This run uses the IHP SG13G2 PDK with a modified .lib file. The gates' delay, capacitance and power values were changed, so the results differ from those of the original IHP SG13G2. The other PDK files (.lef, .gds, wire RC) are unchanged.

`src/rtl/cpu_pkg.sv`:
```
// Shared definitions for the 8-bit processor sequencer: instruction class
// encodings, ALU op codes, flag register address and bit positions, FSM
// state encoding and the decoded-instruction record produced by seq_decode.
package cpu_pkg;

  localparam logic [3:0] CLS_ADD   = 4'h0;
  localparam logic [3:0] CLS_SUB   = 4'h1;
  localparam logic [3:0] CLS_AND   = 4'h2;
  localparam logic [3:0] CLS_OR    = 4'h3;
  localparam logic [3:0] CLS_XOR   = 4'h4;
  localparam logic [3:0] CLS_INV   = 4'h5;
  localparam logic [3:0] CLS_UNDEF = 4'h6;
  localparam logic [3:0] CLS_MOV   = 4'h7;
  localparam logic [3:0] CLS_LOAD  = 4'h8;
  localparam logic [3:0] CLS_JZ    = 4'h9;
  localparam logic [3:0] CLS_INC   = 4'hA;
  localparam logic [3:0] CLS_DEC   = 4'hB;
  localparam logic [3:0] CLS_HLT   = 4'hC;
  localparam logic [3:0] CLS_JC    = 4'hD;
  localparam logic [3:0] CLS_JNZ   = 4'hE;
  localparam logic [3:0] CLS_JMP   = 4'hF;

  typedef enum logic [2:0] {
    ALU_ADD = 3'd0,
    ALU_SUB = 3'd1,
    ALU_AND = 3'd2,
    ALU_OR  = 3'd3,
    ALU_XOR = 3'd4,
    ALU_INV = 3'd5
  } alu_op_e;

  // Default register-file address of the flags register {cy, zero, 6'b0}.
  localparam logic [2:0] SEQ_FLAG_ADDR = 3'd7;
  localparam int         FLG_CY        = 7;
  localparam int         FLG_Z         = 6;

  typedef enum logic [3:0] {
    S_IDLE, S_FETCH, S_DECODE, S_RD_A, S_RD_B,
    S_EXEC, S_WB, S_WB_FLG, S_BR, S_HALT
  } seq_state_e;

  typedef struct packed {
    logic       is_alu2;      // two-operand ALU op (ADD..XOR)
    logic       is_inv;
    logic       is_incdec;
    logic       is_mov;
    logic       is_load;
    logic       is_jmp;
    logic       is_jz;
    logic       is_jc;
    logic       is_jnz;
    logic       is_hlt;
    logic       is_undef;
    logic       is_jump;
    logic       writes_flags;
    alu_op_e    alu_op;
    logic [1:0] dst;
    logic [1:0] src_b;
    logic [1:0] rd_a_sel;     // register read in RD_A (srcA, or dst for INC/DEC/JNZ)
    logic [7:0] imm;
  } seq_dec_t;

endpackage

```
`src/rtl/seq_decode.sv`:
```
// Combinational instruction decoder for cpu_sequencer.
// Ports:
//   ir  - latched 16-bit instruction word
//   dec - class one-hots, register fields, ALU op, flag-write and jump flags
module seq_decode
  import cpu_pkg::*;
(
  input  logic [15:0] ir,
  output seq_dec_t    dec
);

  logic [3:0] cls;
  logic       unused_ir;

  assign cls       = ir[15:12];
  assign unused_ir = ^{ir[11:10], ir[3:2]};

  always_comb begin
    // NOTE: every field gets a default first so no path leaves one unassigned (no latch).
    dec        = '0;
    dec.alu_op = ALU_ADD;
    dec.dst    = ir[9:8];
    dec.src_b  = ir[1:0];
    dec.imm    = ir[7:0];

    case (cls)
      CLS_ADD, CLS_SUB, CLS_AND, CLS_OR, CLS_XOR: begin
        dec.is_alu2 = 1'b1;
        dec.alu_op  = alu_op_e'(cls[2:0]);
      end
      CLS_INV: begin
        dec.is_inv = 1'b1;
        dec.alu_op = ALU_INV;
      end
      CLS_INC:   dec.is_incdec = 1'b1;
      CLS_DEC: begin
        dec.is_incdec = 1'b1;
        dec.alu_op    = ALU_SUB;
      end
      CLS_MOV:   dec.is_mov   = 1'b1;
      CLS_LOAD:  dec.is_load  = 1'b1;
      CLS_JZ:    dec.is_jz    = 1'b1;
      CLS_JC:    dec.is_jc    = 1'b1;
      CLS_JNZ:   dec.is_jnz   = 1'b1;
      CLS_JMP:   dec.is_jmp   = 1'b1;
      CLS_HLT:   dec.is_hlt   = 1'b1;
      CLS_UNDEF: dec.is_undef = 1'b1;
      default:   dec.is_undef = 1'b1;
    endcase

    dec.is_jump      = dec.is_jmp | dec.is_jz | dec.is_jc | dec.is_jnz;
    dec.writes_flags = dec.is_alu2 | dec.is_inv | dec.is_incdec;
    // INC/DEC modify dst in place and JNZ tests dst, so those read dst.
    dec.rd_a_sel     = (dec.is_incdec | dec.is_jnz) ? ir[9:8] : ir[5:4];
  end

endmodule

```
`src/rtl/cpu_sequencer.sv`:
```
// Fetch/decode/execute controller for the 8-bit processor. Holds the program
// counter and latched instruction and walks each instruction through a fixed
// per-class state path, driving instruction memory, register file and ALU.
// Optional feature macro: SEQ_UNDEF_TRAP_EN (class 0110 traps to HALT and
// sets the sticky illegal flag; otherwise it is a 2-cycle NOP and illegal = 0).
// Ports:
//   clk, rst           - clock, asynchronous active-high reset
//   run                - start/continue execution (sampled in IDLE and at fetch entry)
//   pc, ir_en, ir_data - instruction memory address / enable / word
//   rf_addr, rf_rd, rf_wr, rf_wdata, rf_rdata - register file access
//   alu_op, alu_a, alu_b, alu_out, alu_cy, alu_zero - ALU interface
//   busy, halted, illegal - status
module cpu_sequencer
  import cpu_pkg::*;
#(
  parameter int         PC_W      = 8,
  parameter logic [2:0] FLAG_ADDR = SEQ_FLAG_ADDR
) (
  input  logic            clk,
  input  logic            rst,
  input  logic            run,
  output logic [PC_W-1:0] pc,
  output logic            ir_en,
  input  logic [15:0]     ir_data,
  output logic [2:0]      rf_addr,
  output logic            rf_rd,
  output logic            rf_wr,
  output logic [7:0]      rf_wdata,
  input  logic [7:0]      rf_rdata,
  output logic [2:0]      alu_op,
  output logic [7:0]      alu_a,
  output logic [7:0]      alu_b,
  input  logic [7:0]      alu_out,
  input  logic            alu_cy,
  input  logic            alu_zero,
  output logic            busy,
  output logic            halted,
  output logic            illegal
);

  seq_state_e      state;
  logic [15:0]     ir_q;
  logic [7:0]      a_q;
  logic [7:0]      b_q;
  logic            cy_q;
  logic            zero_q;
  seq_dec_t        dec;
  logic            taken;
  logic [PC_W-1:0] fetch_pc;

  seq_decode u_decode (
    .ir  (ir_q),
    .dec (dec)
  );

  // Operands are the latches themselves; they are only meaningful in EXEC.
  assign alu_a = a_q;
  assign alu_b = b_q;

  assign taken = dec.is_jmp
               | (dec.is_jz  & a_q[FLG_Z])
               | (dec.is_jc  & a_q[FLG_CY])
               | (dec.is_jnz & (a_q != 8'h00));

  // Address of the next fetch whenever an instruction completes.
  assign fetch_pc = (state == S_BR && taken) ? PC_W'(dec.imm) : pc + PC_W'(1);

`ifdef SEQ_UNDEF_TRAP_EN
  logic illegal_q;
  assign illegal = illegal_q;
`else
  assign illegal = 1'b0;
`endif

  always_ff @(posedge clk or posedge rst) begin
    if (rst) begin
      state    <= S_IDLE;
      pc       <= '0;
      ir_en    <= 1'b0;
      rf_addr  <= '0;
      rf_rd    <= 1'b0;
      rf_wr    <= 1'b0;
      rf_wdata <= '0;
      alu_op   <= ALU_ADD;
      busy     <= 1'b0;
      halted   <= 1'b0;
      ir_q     <= '0;
      a_q      <= '0;
      b_q      <= '0;
      cy_q     <= 1'b0;
      zero_q   <= 1'b0;
`ifdef SEQ_UNDEF_TRAP_EN
      illegal_q <= 1'b0;
`endif
    end else begin
      // NOTE: state and registered outputs use non-blocking assignment so every
      // read in this block sees the pre-edge value.
      // Strobes are single-cycle; only the transition into their state raises them.
      ir_en <= 1'b0;
      rf_rd <= 1'b0;
      rf_wr <= 1'b0;

      case (state)
        S_IDLE: begin
          if (run) begin
            state <= S_FETCH;
            ir_en <= 1'b1;
            busy  <= 1'b1;
          end
        end

        S_FETCH: begin
          ir_q  <= ir_data;
          state <= S_DECODE;
        end

        S_DECODE: begin
          if (dec.is_load) begin
            state    <= S_WB;
            rf_wr    <= 1'b1;
            rf_addr  <= {1'b0, dec.dst};
            rf_wdata <= dec.imm;
          end else if (dec.is_jmp) begin
            state <= S_BR;
          end else if (dec.is_hlt) begin
            state  <= S_HALT;
            busy   <= 1'b0;
            halted <= 1'b1;
          end else if (dec.is_undef) begin
`ifdef SEQ_UNDEF_TRAP_EN
            state     <= S_HALT;
            busy      <= 1'b0;
            halted    <= 1'b1;
            illegal_q <= 1'b1;
`else
            pc    <= fetch_pc;
            state <= run ? S_FETCH : S_IDLE;
            ir_en <= run;
            busy  <= run;
`endif
          end else begin
            state   <= S_RD_A;
            rf_rd   <= 1'b1;
            rf_addr <= (dec.is_jz | dec.is_jc) ? FLAG_ADDR : {1'b0, dec.rd_a_sel};
          end
        end

        S_RD_A: begin
          a_q <= rf_rdata;
          if (dec.is_mov) begin
            state    <= S_WB;
            rf_wr    <= 1'b1;
            rf_addr  <= {1'b0, dec.dst};
            rf_wdata <= rf_rdata;
          end else if (dec.is_jump) begin
            state <= S_BR;
          end else if (dec.is_inv | dec.is_incdec) begin
            state  <= S_EXEC;
            b_q    <= dec.is_inv ? 8'h00 : 8'h01;
            alu_op <= dec.alu_op;
          end else begin
            state   <= S_RD_B;
            rf_rd   <= 1'b1;
            rf_addr <= {1'b0, dec.src_b};
          end
        end

        S_RD_B: begin
          b_q    <= rf_rdata;
          alu_op <= dec.alu_op;
          state  <= S_EXEC;
        end

        S_EXEC: begin
          cy_q     <= alu_cy;
          zero_q   <= alu_zero;
          state    <= S_WB;
          rf_wr    <= 1'b1;
          rf_addr  <= {1'b0, dec.dst};
          rf_wdata <= alu_out;
        end

        S_WB: begin
          if (dec.writes_flags) begin
            state    <= S_WB_FLG;
            rf_wr    <= 1'b1;
            rf_addr  <= FLAG_ADDR;
            rf_wdata <= {cy_q, zero_q, 6'b0};
          end else begin
            pc    <= fetch_pc;
            state <= run ? S_FETCH : S_IDLE;
            ir_en <= run;
            busy  <= run;
          end
        end

        S_WB_FLG, S_BR: begin
          pc    <= fetch_pc;
          state <= run ? S_FETCH : S_IDLE;
          ir_en <= run;
          busy  <= run;
        end

        S_HALT: state <= S_HALT;

        default: begin
          state <= S_IDLE;
          busy  <= 1'b0;
        end
      endcase
    end
  end

endmodule

```
`config.mk`:
```
export PLATFORM = ihp-sg13g2
export DESIGN_NAME = cpu_sequencer
export DESIGN_NICKNAME = d
export VERILOG_FILES = /design/src/rtl/cpu_pkg.sv /design/src/rtl/seq_decode.sv /design/src/rtl/cpu_sequencer.sv
export SDC_FILE = /design/constraint.sdc
export NUM_CORES = 1
export LEC_CHECK = 0
export BUFFER_PORTS_ARGS = -buffer_cell sg13g2_buf_4
export CORE_MARGIN = 18
export CORE_UTILIZATION = 39
export CTS_CLUSTER_DIAMETER = 80
export CTS_CLUSTER_SIZE = 6
export DETAILED_ROUTE_END_ITERATION = 12
export GPL_TIMING_DRIVEN = 0
export LIB_FILES = /design/modified/sg13g2_stdcell_typ_1p20V_25C.lib
export PLACE_DENSITY = 0.68
export SLEW_MARGIN = 10
export SYNTH_ARGS = -nofsm -noshare
export SYNTH_HDL_FRONTEND = slang
export SYNTH_SLANG_ARGS = --single-unit
export TNS_END_PERCENT = 50
```
`constraint.sdc`:
```
create_clock -name clk -period 5.4 [get_ports clk]
set_clock_uncertainty 0.15 [all_clocks]
set_input_delay 0.27 -clock clk [delete_from_list [all_inputs] [get_ports clk]]
set_output_delay 0.27 -clock clk [all_outputs]
set_load 0.005 [all_outputs]
```
`ihp-sg13g2_excerpts/config.mk`:
```
# Some lines of ihp-sg13g2/config.mk
# A value set with ?= is a default, which the design's own settings replace.
export DONT_USE_CELLS += \
sg13g2_lgcp_1 \
sg13g2_sighold \
sg13g2_slgcp_1 \
sg13g2_dfrbp_2
export MIN_ROUTING_LAYER    ?= Metal2
export MAX_ROUTING_LAYER    ?= Metal5
```
`ihp-sg13g2_excerpts/tech.lef`:
```
# Some lines of ihp-sg13g2/lef/sg13g2_tech.lef
LAYER Metal2
  TYPE ROUTING ;
  DIRECTION VERTICAL ;
  PITCH 0.48 ;
  WIDTH 0.20 ;
END Metal2
LAYER Metal3
  TYPE ROUTING ;
  DIRECTION HORIZONTAL ;
  PITCH 0.42 ;
  WIDTH 0.20 ;
END Metal3
LAYER Metal4
  TYPE ROUTING ;
  DIRECTION VERTICAL ;
  PITCH 0.48 ;
  WIDTH 0.20 ;
END Metal4
LAYER Metal5
  TYPE ROUTING ;
  DIRECTION HORIZONTAL ;
  PITCH 0.42 ;
  WIDTH 0.20 ;
END Metal5
# Some lines of ihp-sg13g2/lef/sg13g2_stdcell.lef
SITE CoreSite
  CLASS CORE ;
  SIZE 0.48 BY 3.78 ;
END CoreSite
```
`ihp-sg13g2_excerpts/setRC.tcl`:
```
# Some lines of ihp-sg13g2/setRC.tcl
# Resistance in kohm and capacitance in pF, per um of wire. Final timing uses extracted values instead.
set_layer_rc -layer Metal2 -resistance 2.53519E-03 -capacitance 1.69121E-04
set_layer_rc -layer Metal3 -resistance 1.54329E-03 -capacitance 1.82832E-04
set_layer_rc -layer Metal4 -resistance 6.31424E-04 -capacitance 1.66454E-04
set_layer_rc -layer Metal5 -resistance 6.84051E-04 -capacitance 8.57431E-05
set_wire_rc -signal -resistance 2.07259E-03 -capacitance 1.73072E-04
set_wire_rc -clock -resistance 2.48603E-03 -capacitance 1.44812E-04
```
`ihp-sg13g2_excerpts/modified/cells.lib`:
```
/* modified .lib: these are not the original PDK's values */
/* Excerpt of the modified library that the flow read. Cells: for some kinds of gate, the type with
   the most total area after synthesis. Some cells of the worst setup path after layout are
   included. Delay tables are given for some arcs of that path, cut to the rows and columns near its
   slews and loads. Of an arc's conditions, only those that set its delay on the path are kept.
   Further tables are examples, with their first few index points only. Everything else is left out.
   */
/* /design/modified/sg13g2_stdcell_typ_1p20V_25C.lib (modified) */
library (sg13g2_stdcell_typ_1p20V_25C) {
  delay_model : table_lookup;
  capacitive_load_unit (1,pf);
  leakage_power_unit : "1pW";
  time_unit : "1ns";
  voltage_unit : "1V";
  nom_voltage : 1.2;
  power_lut_template (POWER_7x7ds1) {
    variable_1 : input_transition_time;
    variable_2 : total_output_net_capacitance;
  }
  lu_table_template (TIMING_DELAY_7x7ds1) {
    variable_1 : input_net_transition;
    variable_2 : total_output_net_capacitance;
  }
  power_lut_template (passive_POWER_7x1ds1) {
    variable_1 : input_transition_time;
  }
  cell (sg13g2_a21oi_2) {
    area : 14.5152;
    pin (Y) {
      direction : "output";
      function : "!((A1*A2)+B1)";
      max_capacitance : 0.6;
      timing () {
        related_pin : "B1";
        timing_sense : negative_unate;
        timing_type : combinational;
        when : "(A1 * !A2)";
        cell_rise (TIMING_DELAY_7x7ds1) {
          index_1 ("0.174, 0.3294, 0.6408");
          index_2 ("0.001, 0.0468, 0.078");
          values ( \
            "0.107143, 0.325162, 0.446367", \
            "0.134278, 0.403772, 0.536284", \
            "0.171215, 0.524012, 0.686363" \
          );
        }
      }
    }
    pin (A1) {
      direction : "input";
      capacitance : 0.00447604;
    }
    pin (A2) {
      direction : "input";
      capacitance : 0.00468182;
    }
    pin (B1) {
      direction : "input";
      capacitance : 0.00434288;
    }
  }
  cell (sg13g2_a22oi_1) {
    area : 10.8486;
    cell_leakage_power : 70.8212;
    pin (Y) {
      direction : "output";
      function : "!((A1*A2)+(B1*B2))";
      max_capacitance : 0.3;
    }
    pin (A1) {
      direction : "input";
      capacitance : 0.00238978;
    }
    pin (A2) {
      direction : "input";
      capacitance : 0.00238368;
    }
    pin (B1) {
      direction : "input";
      capacitance : 0.00233916;
    }
    pin (B2) {
      direction : "input";
      capacitance : 0.00232185;
    }
  }
  cell (sg13g2_and2_1) {
    area : 9.072;
    cell_leakage_power : 82.566;
    pin (X) {
      direction : "output";
      function : "(A*B)";
      max_capacitance : 0.3;
      timing () {
        related_pin : "B";
        timing_sense : positive_unate;
        timing_type : combinational;
        cell_fall (TIMING_DELAY_7x7ds1) {
          index_1 ("0.174, 0.3294, 0.6408");
          index_2 ("0.001, 0.0234, 0.039");
          values ( \
            "0.18371, 0.273389, 0.327071", \
            "0.234402, 0.329367, 0.383043", \
            "0.303916, 0.409075, 0.462849" \
          );
        }
      }
    }
    pin (A) {
      direction : "input";
      capacitance : 0.00261884;
    }
    pin (B) {
      direction : "input";
      capacitance : 0.0026122;
    }
  }
  cell (sg13g2_buf_2) {
    area : 9.072;
    pin (X) {
      direction : "output";
      function : "A";
      max_capacitance : 0.6;
      timing () {
        related_pin : "A";
        timing_sense : positive_unate;
        timing_type : combinational;
        cell_rise (TIMING_DELAY_7x7ds1) {
          index_1 ("0.0966, 0.174, 0.3294");
          index_2 ("0.001, 0.0468, 0.078");
          values ( \
            "0.174861, 0.308032, 0.389783", \
            "0.220161, 0.356102, 0.437978", \
            "0.285721, 0.429571, 0.510114" \
          );
        }
      }
    }
    pin (A) {
      direction : "input";
      capacitance : 0.00272403;
    }
  }
  cell (sg13g2_buf_8) {
    area : 23.5872;
    cell_leakage_power : 464.102;
    pin (X) {
      direction : "output";
      function : "A";
      max_capacitance : 2.4;
    }
    pin (A) {
      direction : "input";
      capacitance : 0.00890841;
    }
  }
  cell (sg13g2_dfrbpq_1) {
    area : 48.9888;
    cell_leakage_power : 306.31;
    pin (Q) {
      direction : "output";
      function : "IQ";
      max_capacitance : 0.3;
      timing () {
        related_pin : "CLK";
        timing_sense : non_unate;
        timing_type : rising_edge;
        cell_rise (TIMING_DELAY_7x7ds1) {
          index_1 ("0.0186, 0.0966, 0.174");
          index_2 ("0.001, 0.0234");
          values ( \
            "0.232905, 0.330118", \
            "0.288886, 0.386956", \
            "0.327132, 0.425023" \
          );
        }
      }
    }
    pin (CLK) {
      direction : "input";
      capacitance : 0.00304665;
      internal_power () {
        rise_power (passive_POWER_7x1ds1) {
          index_1 ("0.0186, 0.0966, 0.174");
          values ( \
            "0.00850604, 0.00820859, 0.00822891" \
          );
        }
      }
    }
    pin (D) {
      direction : "input";
      capacitance : 0.00156158;
    }
    pin (RESET_B) {
      direction : "input";
      capacitance : 0.00559533;
    }
    ff (IQ,IQN) {
      clear : "RESET_B'";
      clocked_on : "CLK";
      next_state : "D";
    }
  }
  cell (sg13g2_inv_1) {
    area : 5.4432;
    cell_leakage_power : 44.7323;
    pin (Y) {
      direction : "output";
      function : "!(A)";
      max_capacitance : 0.3;
      timing () {
        related_pin : "A";
        timing_sense : negative_unate;
        timing_type : combinational;
        cell_rise (TIMING_DELAY_7x7ds1) {
          index_1 ("0.0186, 0.0966, 0.174");
          index_2 ("0.001, 0.0234");
          values ( \
            "0.0281736, 0.116309", \
            "0.0545718, 0.174509", \
            "0.0677592, 0.220611" \
          );
        }
      }
    }
    pin (A) {
      direction : "input";
      capacitance : 0.0026954;
    }
  }
  cell (sg13g2_mux2_1) {
    area : 18.144;
    cell_leakage_power : 105.926;
    pin (X) {
      direction : "output";
      function : "(!S*A0)+(S*A1)";
      max_capacitance : 0.3;
      timing () {
        related_pin : "S";
        timing_sense : negative_unate;
        timing_type : combinational;
        when : "(A0 * !A1)";
        cell_fall (TIMING_DELAY_7x7ds1) {
          index_1 ("0.0966, 0.174, 0.3294");
          index_2 ("0.001, 0.0234, 0.039");
          values ( \
            "0.196071, 0.271317, 0.31264", \
            "0.220323, 0.295434, 0.336928", \
            "0.255111, 0.33033, 0.37171" \
          );
        }
      }
      internal_power () {
        related_pin : "S";
        rise_power (POWER_7x7ds1) {
          index_1 ("0.0186, 0.0966, 0.174");
          index_2 ("0.001, 0.0234");
          values ( \
            "0.00835063, 0.00870078", \
            "0.0082666, 0.00859899", \
            "0.00823789, 0.00850515" \
          );
        }
      }
    }
    pin (A0) {
      direction : "input";
      capacitance : 0.00300299;
    }
    pin (A1) {
      direction : "input";
      capacitance : 0.00311538;
    }
    pin (S) {
      direction : "input";
      capacitance : 0.00545433;
    }
  }
  cell (sg13g2_nand2_1) {
    area : 7.2576;
    cell_leakage_power : 42.2477;
    pin (Y) {
      direction : "output";
      function : "!(A*B)";
      max_capacitance : 0.3;
      timing () {
        related_pin : "A";
        timing_sense : negative_unate;
        timing_type : combinational;
        cell_rise (TIMING_DELAY_7x7ds1) {
          index_1 ("0.0186, 0.0966");
          index_2 ("0.001, 0.0234");
          values ( \
            "0.0433914, 0.165903", \
            "0.0834777, 0.24737" \
          );
        }
      }
    }
    pin (A) {
      direction : "input";
      capacitance : 0.00225103;
    }
    pin (B) {
      direction : "input";
      capacitance : 0.00232293;
    }
  }
  cell (sg13g2_nor2_1) {
    area : 7.2576;
    cell_leakage_power : 45.6079;
    pin (Y) {
      direction : "output";
      function : "!(A+B)";
      max_capacitance : 0.3;
    }
    pin (A) {
      direction : "input";
      capacitance : 0.0026758;
    }
    pin (B) {
      direction : "input";
      capacitance : 0.00256877;
    }
  }
  cell (sg13g2_nor2b_2) {
    area : 12.7008;
    pin (Y) {
      direction : "output";
      function : "!(A+!B_N)";
      max_capacitance : 0.6;
      timing () {
        related_pin : "A";
        timing_sense : negative_unate;
        timing_type : combinational;
        cell_fall (TIMING_DELAY_7x7ds1) {
          index_1 ("0.174, 0.3294");
          index_2 ("0.001, 0.0468");
          values ( \
            "0.069684, 0.221589", \
            "0.0872367, 0.295041" \
          );
        }
      }
    }
    pin (A) {
      direction : "input";
      capacitance : 0.00499105;
    }
    pin (B_N) {
      direction : "input";
      capacitance : 0.00235881;
    }
  }
  cell (sg13g2_o21ai_1) {
    area : 9.072;
    cell_leakage_power : 64.5864;
    pin (Y) {
      direction : "output";
      function : "!((A1+A2)*B1)";
      max_capacitance : 0.3;
      timing () {
        related_pin : "A1";
        timing_sense : negative_unate;
        timing_type : combinational;
        cell_rise (TIMING_DELAY_7x7ds1) {
          index_1 ("0.0186, 0.0966");
          index_2 ("0.001, 0.0234");
          values ( \
            "0.0922413, 0.308605", \
            "0.131581, 0.353324" \
          );
        }
      }
      internal_power () {
        related_pin : "B1";
        rise_power (POWER_7x7ds1) {
          index_1 ("0.0186, 0.0966");
          index_2 ("0.001, 0.0234, 0.039");
          values ( \
            "0.00157079, 0.00204713, 0.00204006", \
            "0.00142854, 0.00182821, 0.00186435" \
          );
        }
      }
    }
    pin (A1) {
      direction : "input";
      capacitance : 0.0030344;
    }
    pin (A2) {
      direction : "input";
      capacitance : 0.00300654;
    }
    pin (B1) {
      direction : "input";
      capacitance : 0.00288867;
    }
  }
  cell (sg13g2_or4_1) {
    area : 14.5152;
    cell_leakage_power : 63.2956;
    pin (X) {
      direction : "output";
      function : "(A+B+C+D)";
      max_capacitance : 0.3;
      timing () {
        related_pin : "A";
        timing_sense : positive_unate;
        timing_type : combinational;
        cell_rise (TIMING_DELAY_7x7ds1) {
          index_1 ("0.0186, 0.0966");
          index_2 ("0.001, 0.0234, 0.039");
          values ( \
            "0.105378, 0.214018, 0.282947", \
            "0.172583, 0.280984, 0.349936" \
          );
        }
      }
    }
    pin (A) {
      direction : "input";
      capacitance : 0.00212204;
    }
    pin (B) {
      direction : "input";
      capacitance : 0.00204766;
    }
    pin (C) {
      direction : "input";
      capacitance : 0.0020208;
    }
    pin (D) {
      direction : "input";
      capacitance : 0.00195348;
    }
  }
  cell (sg13g2_tielo) {
    area : 7.2576;
    cell_leakage_power : 28.3455;
    pin (L_LO) {
      direction : "output";
      function : "0";
    }
  }
  cell (sg13g2_xor2_1) {
    area : 14.5152;
    cell_leakage_power : 125.676;
    pin (X) {
      direction : "output";
      function : "(A^B)";
      max_capacitance : 0.3;
      timing () {
        related_pin : "A";
        timing_sense : non_unate;
        timing_type : combinational;
        cell_rise (TIMING_DELAY_7x7ds1) {
          index_1 ("0.0186, 0.0966, 0.174");
          index_2 ("0.001, 0.0234");
          values ( \
            "0.0581389, 0.18876", \
            "0.0864662, 0.221529", \
            "0.103801, 0.249114" \
          );
        }
      }
    }
    pin (A) {
      direction : "input";
      capacitance : 0.00580272;
    }
    pin (B) {
      direction : "input";
      capacitance : 0.00518697;
    }
  }
}
```
# results with the modified .lib
* Use of the excerpt's cells after synthesis
Instances and area:
- dfrbpq_1 | count 63, total area 3086.3 µm²
- mux2_1 | count 43, total area 780.2 µm²
- o21ai_1 | count 37, total area 335.7 µm²
- a22oi_1 | count 26, total area 282.1 µm²
- inv_1 | count 34, total area 185.1 µm²
- nand2_1 | count 19, total area 137.9 µm²
- and2_1 | count 14, total area 127.0 µm²
- nor2_1 | count 17, total area 123.4 µm²
- buf_8 | count 4, total area 94.3 µm²
- or4_1 | count 5, total area 72.6 µm²
- buf_2 | count 4, total area 36.3 µm²
- a21oi_2 | count 2, total area 29.0 µm²
- nor2b_2 | count 2, total area 25.4 µm²
- xor2_1 | count 1, total area 14.5 µm²
- tielo | count 1, total area 7.3 µm²
- other types (19) | count 102, total area 1097.7 µm²
- all cells | count 374, total area 6434.7 µm²

* Cell delays on the worst setup path of the routed design
Loads are pin plus wire capacitance. Wire resistance can move a delay away from a plain table lookup.
Start of the path: kind reg-to-reg, clock arrival at the launching flip-flop 0.7060 ns
Arc by arc:
- dfrbpq_1 | pins CLK -> Q, transitions rise -> rise, input wire delay 0.0000 ns, slew at the input 0.0799 ns, output load 0.0115 pF, arc delay 0.3228 ns, arrival at the output 1.0289 ns
- buf_4 | pins A -> X, transitions rise -> rise, input wire delay 0.0001 ns, slew at the input 0.0833 ns, output load 0.0140 pF, arc delay 0.2173 ns, arrival at the output 1.2463 ns
- buf_1 | pins A -> X, transitions rise -> rise, input wire delay 0.0001 ns, slew at the input 0.0625 ns, output load 0.0357 pF, arc delay 0.3152 ns, arrival at the output 1.5616 ns
- nor2b_2 | pins A -> Y, transitions rise -> fall, input wire delay 0.0004 ns, slew at the input 0.2823 ns, output load 0.0084 pF, arc delay 0.1130 ns, arrival at the output 1.6749 ns
- buf_1 | pins A -> X, transitions fall -> fall, input wire delay 0.0000 ns, slew at the input 0.0848 ns, output load 0.0365 pF, arc delay 0.3105 ns, arrival at the output 1.9854 ns
- and2_1 | pins B -> X, transitions fall -> fall, input wire delay 0.0002 ns, slew at the input 0.2212 ns, output load 0.0025 pF, arc delay 0.2054 ns, arrival at the output 2.1909 ns
- buf_1 | pins A -> X, transitions fall -> fall, input wire delay 0.0000 ns, slew at the input 0.0396 ns, output load 0.0131 pF, arc delay 0.1712 ns, arrival at the output 2.3621 ns
- buf_1 | pins A -> X, transitions fall -> fall, input wire delay 0.0001 ns, slew at the input 0.0923 ns, output load 0.0424 pF, arc delay 0.3416 ns, arrival at the output 2.7038 ns
- a21oi_2 | pins B1 -> Y, transitions fall -> rise, input wire delay 0.0002 ns, slew at the input 0.2547 ns, output load 0.0312 pF, arc delay 0.2826 ns, arrival at the output 2.9866 ns
- buf_2 | pins A -> X, transitions rise -> rise, input wire delay 0.0004 ns, slew at the input 0.2424 ns, output load 0.0187 pF, arc delay 0.3028 ns, arrival at the output 3.2898 ns
- buf_1 | pins A -> X, transitions rise -> rise, input wire delay 0.0001 ns, slew at the input 0.1032 ns, output load 0.0392 pF, arc delay 0.3647 ns, arrival at the output 3.6546 ns
- mux2_1 | pins S -> X, transitions rise -> fall, input wire delay 0.0007 ns, slew at the input 0.3083 ns, output load 0.0027 pF, arc delay 0.2560 ns, arrival at the output 3.9113 ns
End of the path: arrival 3.9113 ns, data required time 5.7910 ns, slack 1.8797 ns

# results with the modified .lib
==> impl_summary.log <==
INFO  metric run_status = finished with violations
INFO  metric failing_checks = max-fanout violations
INFO  metric buffer_ports.inserted = 77
INFO  metric via_per_inst = 6.39
INFO  metric clockBufferDepth = 2
INFO  metric area.growth.synth_to_final = 35.4%
INFO  metric antenna_found_initial = 0
INFO  metric post_synthesis_sequential_area_ratio = 0.480
INFO  metric rows = 33
INFO  metric endpoint_class_of_the_critical_path = flop
INFO  metric initial_utilization = 0.403
INFO  metric path_clk_slew = 0.08 ns
INFO  metric ff_latch_count_synth = 63
INFO  metric routabilityCongestion = 0.493
INFO  metric core = 16000 um2
INFO  metric number_of_instances_resized_during_post_cts_repair = 0
INFO  metric vdd_ir_drop_max = 5.73 mV
INFO  metric io-pin-count = 81
INFO  metric ff2ff_setup_slack = 1.88 ns
INFO  metric cp_max_fo = 8
INFO  metric drt-initial-drc-count = 192
INFO  metric first_pass_iters = 4
INFO  metric n_tap_cell = 0
INFO  metric pins_over_their_slew_limit = 0
INFO  metric grt_pass1_vias = 3562
INFO  metric area_of_all_placed_cells_without_fillers = 8720 um2
INFO  metric timing.final.crit_share = 0.652
INFO  metric cell_type_with_the_highest_occurrence_count_on_the_critical_path = buf_1
INFO  metric hold_violations = 0
INFO  metric total_standard_cell_area_after_synthesis = 6440 um2
INFO  metric fillers = 866
INFO  metric hold_slack = 0.135 ns
INFO  metric design.die.area = 27000 um2
INFO  metric worstSkewPairLatency = 0.71 ns
INFO  metric finalWirelength = 16200 um
INFO  metric criticalPathCategory = reg2reg
INFO  metric timing.final.crit_period = 3.52 ns
INFO  metric syn_avg_cell_area = 17.2 um2
INFO  metric yosys_warnings = 1
INFO  metric pins_over_their_fanout_limit = 1
INFO  metric drc = 0
INFO  metric total_congestion_overflow = 0
INFO  metric final_layout_size_suffix_gt1_frac = 0.215
INFO  metric cells_after_synth = 374
INFO  metric post_drt_wl_per_cell = 30.4 um
INFO  metric die_h = 164 um
INFO  metric maxCapViolations = 0
INFO  metric dieWidth = 164 um
INFO  metric data_arrival_at_the_endpoint_of_the_critical_path = 3.91 ns
INFO  metric cts.sinks = 63
INFO  metric yosys.cell_types.count = 34
INFO  metric drt.antenna.violating_nets = 0
INFO  metric worst_setup_path_start_kind = flop
INFO  metric antenna_cells = 0
INFO  metric crit_path_max_incr_delay = 0.36 ns
INFO  metric power_density = 262 nW/um2
INFO  metric worst_path_dominant_cell_family = buffers and inverters
INFO  metric via_count = 3413
INFO  metric cts_root_buf = buf_4
INFO  metric setup_repair_after_global_routing_missed_its_margin = false
INFO  metric grt_first_pass_wirelength = 25200 um
INFO  metric max_slew.worst_pin.slew = 0.490 ns
INFO  metric critical_path_required = 5.79 ns
INFO  metric dpl-instance-area = 7790 um2
INFO  metric post-dp-hpwl = 12600 um
INFO  metric fin_nets = 572
INFO  metric total_leakage_power = 273 nW
INFO  metric grt_usage = 0.0851
INFO  metric maxSlewHeadroom = 0.805
INFO  metric path_cells = buf_4, buf_1, nor2b_2, buf_1, and2_1, buf_1, buf_1, a21oi_2, buf_2, buf_1, mux2_1
INFO  metric slowest_stage = buf_1
INFO  metric cts_tree = done
INFO  metric setup_violations = 0
INFO  metric timing.critical_path.buf_inv = 7
INFO  metric number_of_buffers_added_by_the_clock_tree_synthesis_step = 17
INFO  metric htree_num_levels = 4
INFO  metric postSynthNetCount = 411
INFO  metric holdCritPathClass = in2reg
INFO  metric maxClockFrequency = 284 MHz
INFO  metric post-cts-setup-buffer-count = 0
INFO  metric grt_max_degree = 17
INFO  metric setup_total_negative_slack = 0 ns
[flip-flops by register name (all words and copies together) (netlist names)]
register  cells
alu_a         8
alu_b         8
alu_op        3
busy          1
cy_q          1
halted        1
ir_en         1
ir_q         14
pc            8
rf_addr       3
rf_rd         1
rf_wdata      8
rf_wr         1
state         4
zero_q        1
[what timing repair did]
action / CTS / global route
hold buffers: 32 / 0
setup endpoints to repair: 0 / 0
endpoints found under the hold margin: 42 / 0
[layout make-up]
class	instances	area [um2]	area share
multi-input cells	253	2850	0.327
inverters	34	185	0.0212
tie cells	1	7.26	0.000833
clock buffers	18	401	0.0460
plain buffers	23	307	0.0352
flip-flops and latches	63	3090	0.354
repair buffers	142	1880	0.216
[synth_stat cells]
library cell  instances  area, um2
a21o_1                9        114
a21oi_1              12        109
a21oi_2               2       29.0
a221oi_1              8        116
a22oi_1              26        282
and2_1               14        127
and3_1                3       38.1
and4_1                2       29.0
buf_1                10       72.6
buf_16                1       45.4
buf_2                 4       36.3
buf_4                 4       58.1
buf_8                 4       94.3
dfrbpq_1             63       3090
inv_1                34        185
mux2_1               43        780
nand2_1              19        138
nand2_2               1       10.9
nand2b_1              5       45.4
nand3_1              14        127
nand3b_1              4       50.8
nand4_1               1       10.9
nor2_1               17        123
nor2_2                2       21.8
nor2b_1               7       63.5
nor2b_2               2       25.4
nor3_1                8       72.6
nor4_1                3       32.7
o21ai_1              37        336
or2_1                 6       54.4
or3_1                 2       25.4
or4_1                 5       72.6
tielo                 1       7.26
xor2_1                1       14.5
[cell families (layout without fill, tap and decap cells)]
group,after synthesis,after routing,synth area share
AO/OA/AOI/OAI,94,94,0.153
flip-flops,63,63,0.480
buffers and inverters,57,217,0.0764
multiplexers,43,43,0.121
XOR/XNOR,1,1,0.00226
other,1,1,0.00113
AND/OR/NAND/NOR,115,115,0.166
[layout by cell type, fill, tap and decap left out]
master         netlist  layout
a221oi_1             8       8
buf_8                4      20
buf_1               10      43
tielo                1       1
nand3_1             14      14
mux2_1              43      43
buf_16               1       1
a21oi_2              2       2
nor4_1               3       3
dfrbpq_1            63      63
buf_4                4      82
nor3_1               8       8
and4_1               2       2
o21ai_1             37      37
xor2_1               1       1
nor2b_2              2       2
nor2_2               2       2
inv_1               34      34
buf_2                4       5
dlygate4sd3_1        0      32
nand2_1             19      19
or3_1                2       2
or2_1                6       6
nand2_2              1       1
and2_1              14      14
nor2_1              17      17
nand3b_1             4       4
nand4_1              1       1
nor2b_1              7       7
a21oi_1             12      12
a21o_1               9       9
and3_1               3       3
nand2b_1             5       5
or4_1                5       5
a22oi_1             26      26
[layer usage]
layer,vias to the layer above,part of all wire,track usage,wire length (um)
Metal4,5,0.048,0,782
Metal3,135,0.44,0.131,7100
Metal2,1573,0.51,0.219,8310
Metal1,1700,-,-,-
Metal5,-,0.0016,0,26
[worst paths after layout]
check | startpoint | end | cells past startpoint
max reg2reg | state[3] | alu_b[0] | 11
max | state[3] | alu_b[0] | 11
min in group asynchronous | rst | state[2] | 3
min | alu_out[6] | rf_wdata[6] | 5
max in group asynchronous | rst | alu_a[0] | 6
min reg2reg | ir_q[6] | ir_q[6] | 1
[metrics by stage]
stage	power [mW]	cells	util	setup slack, ns
finish	2.28	534	0.545	1.88
global route	2.44	534	0.545	1.57
CTS	2.29	534	0.545	1.92
detailed placement	1.87	484	0.487	1.95
global placement	1.80	451	0.472	2.11
floorplan	1.43	374	-	2.89
[power breakdown]
| part | total [mW] | internal [mW] | switching, mW |
|---|---|---|---|
| Clock | 0.404 | 0.261 | 0.143 |
| Sequential | 0.824 | 0.717 | 0.107 |
| Combinational | 1.06 | 0.578 | 0.479 |
| Total | 2.28 | 1.56 | 0.729 |
[worst min-delay path, delay by kind of cell]
| kind | cells | cell delay [ns] |
|---|---|---|
| AND/OR/NAND/NOR | 1 | 0.19 |
| buffers and inverters | 1 | 0.11 |
| multiplexers | 1 | 0.14 |
| AO/OA/AOI/OAI | 2 | 0.22 |
Power figures use the tool's default switching activity.
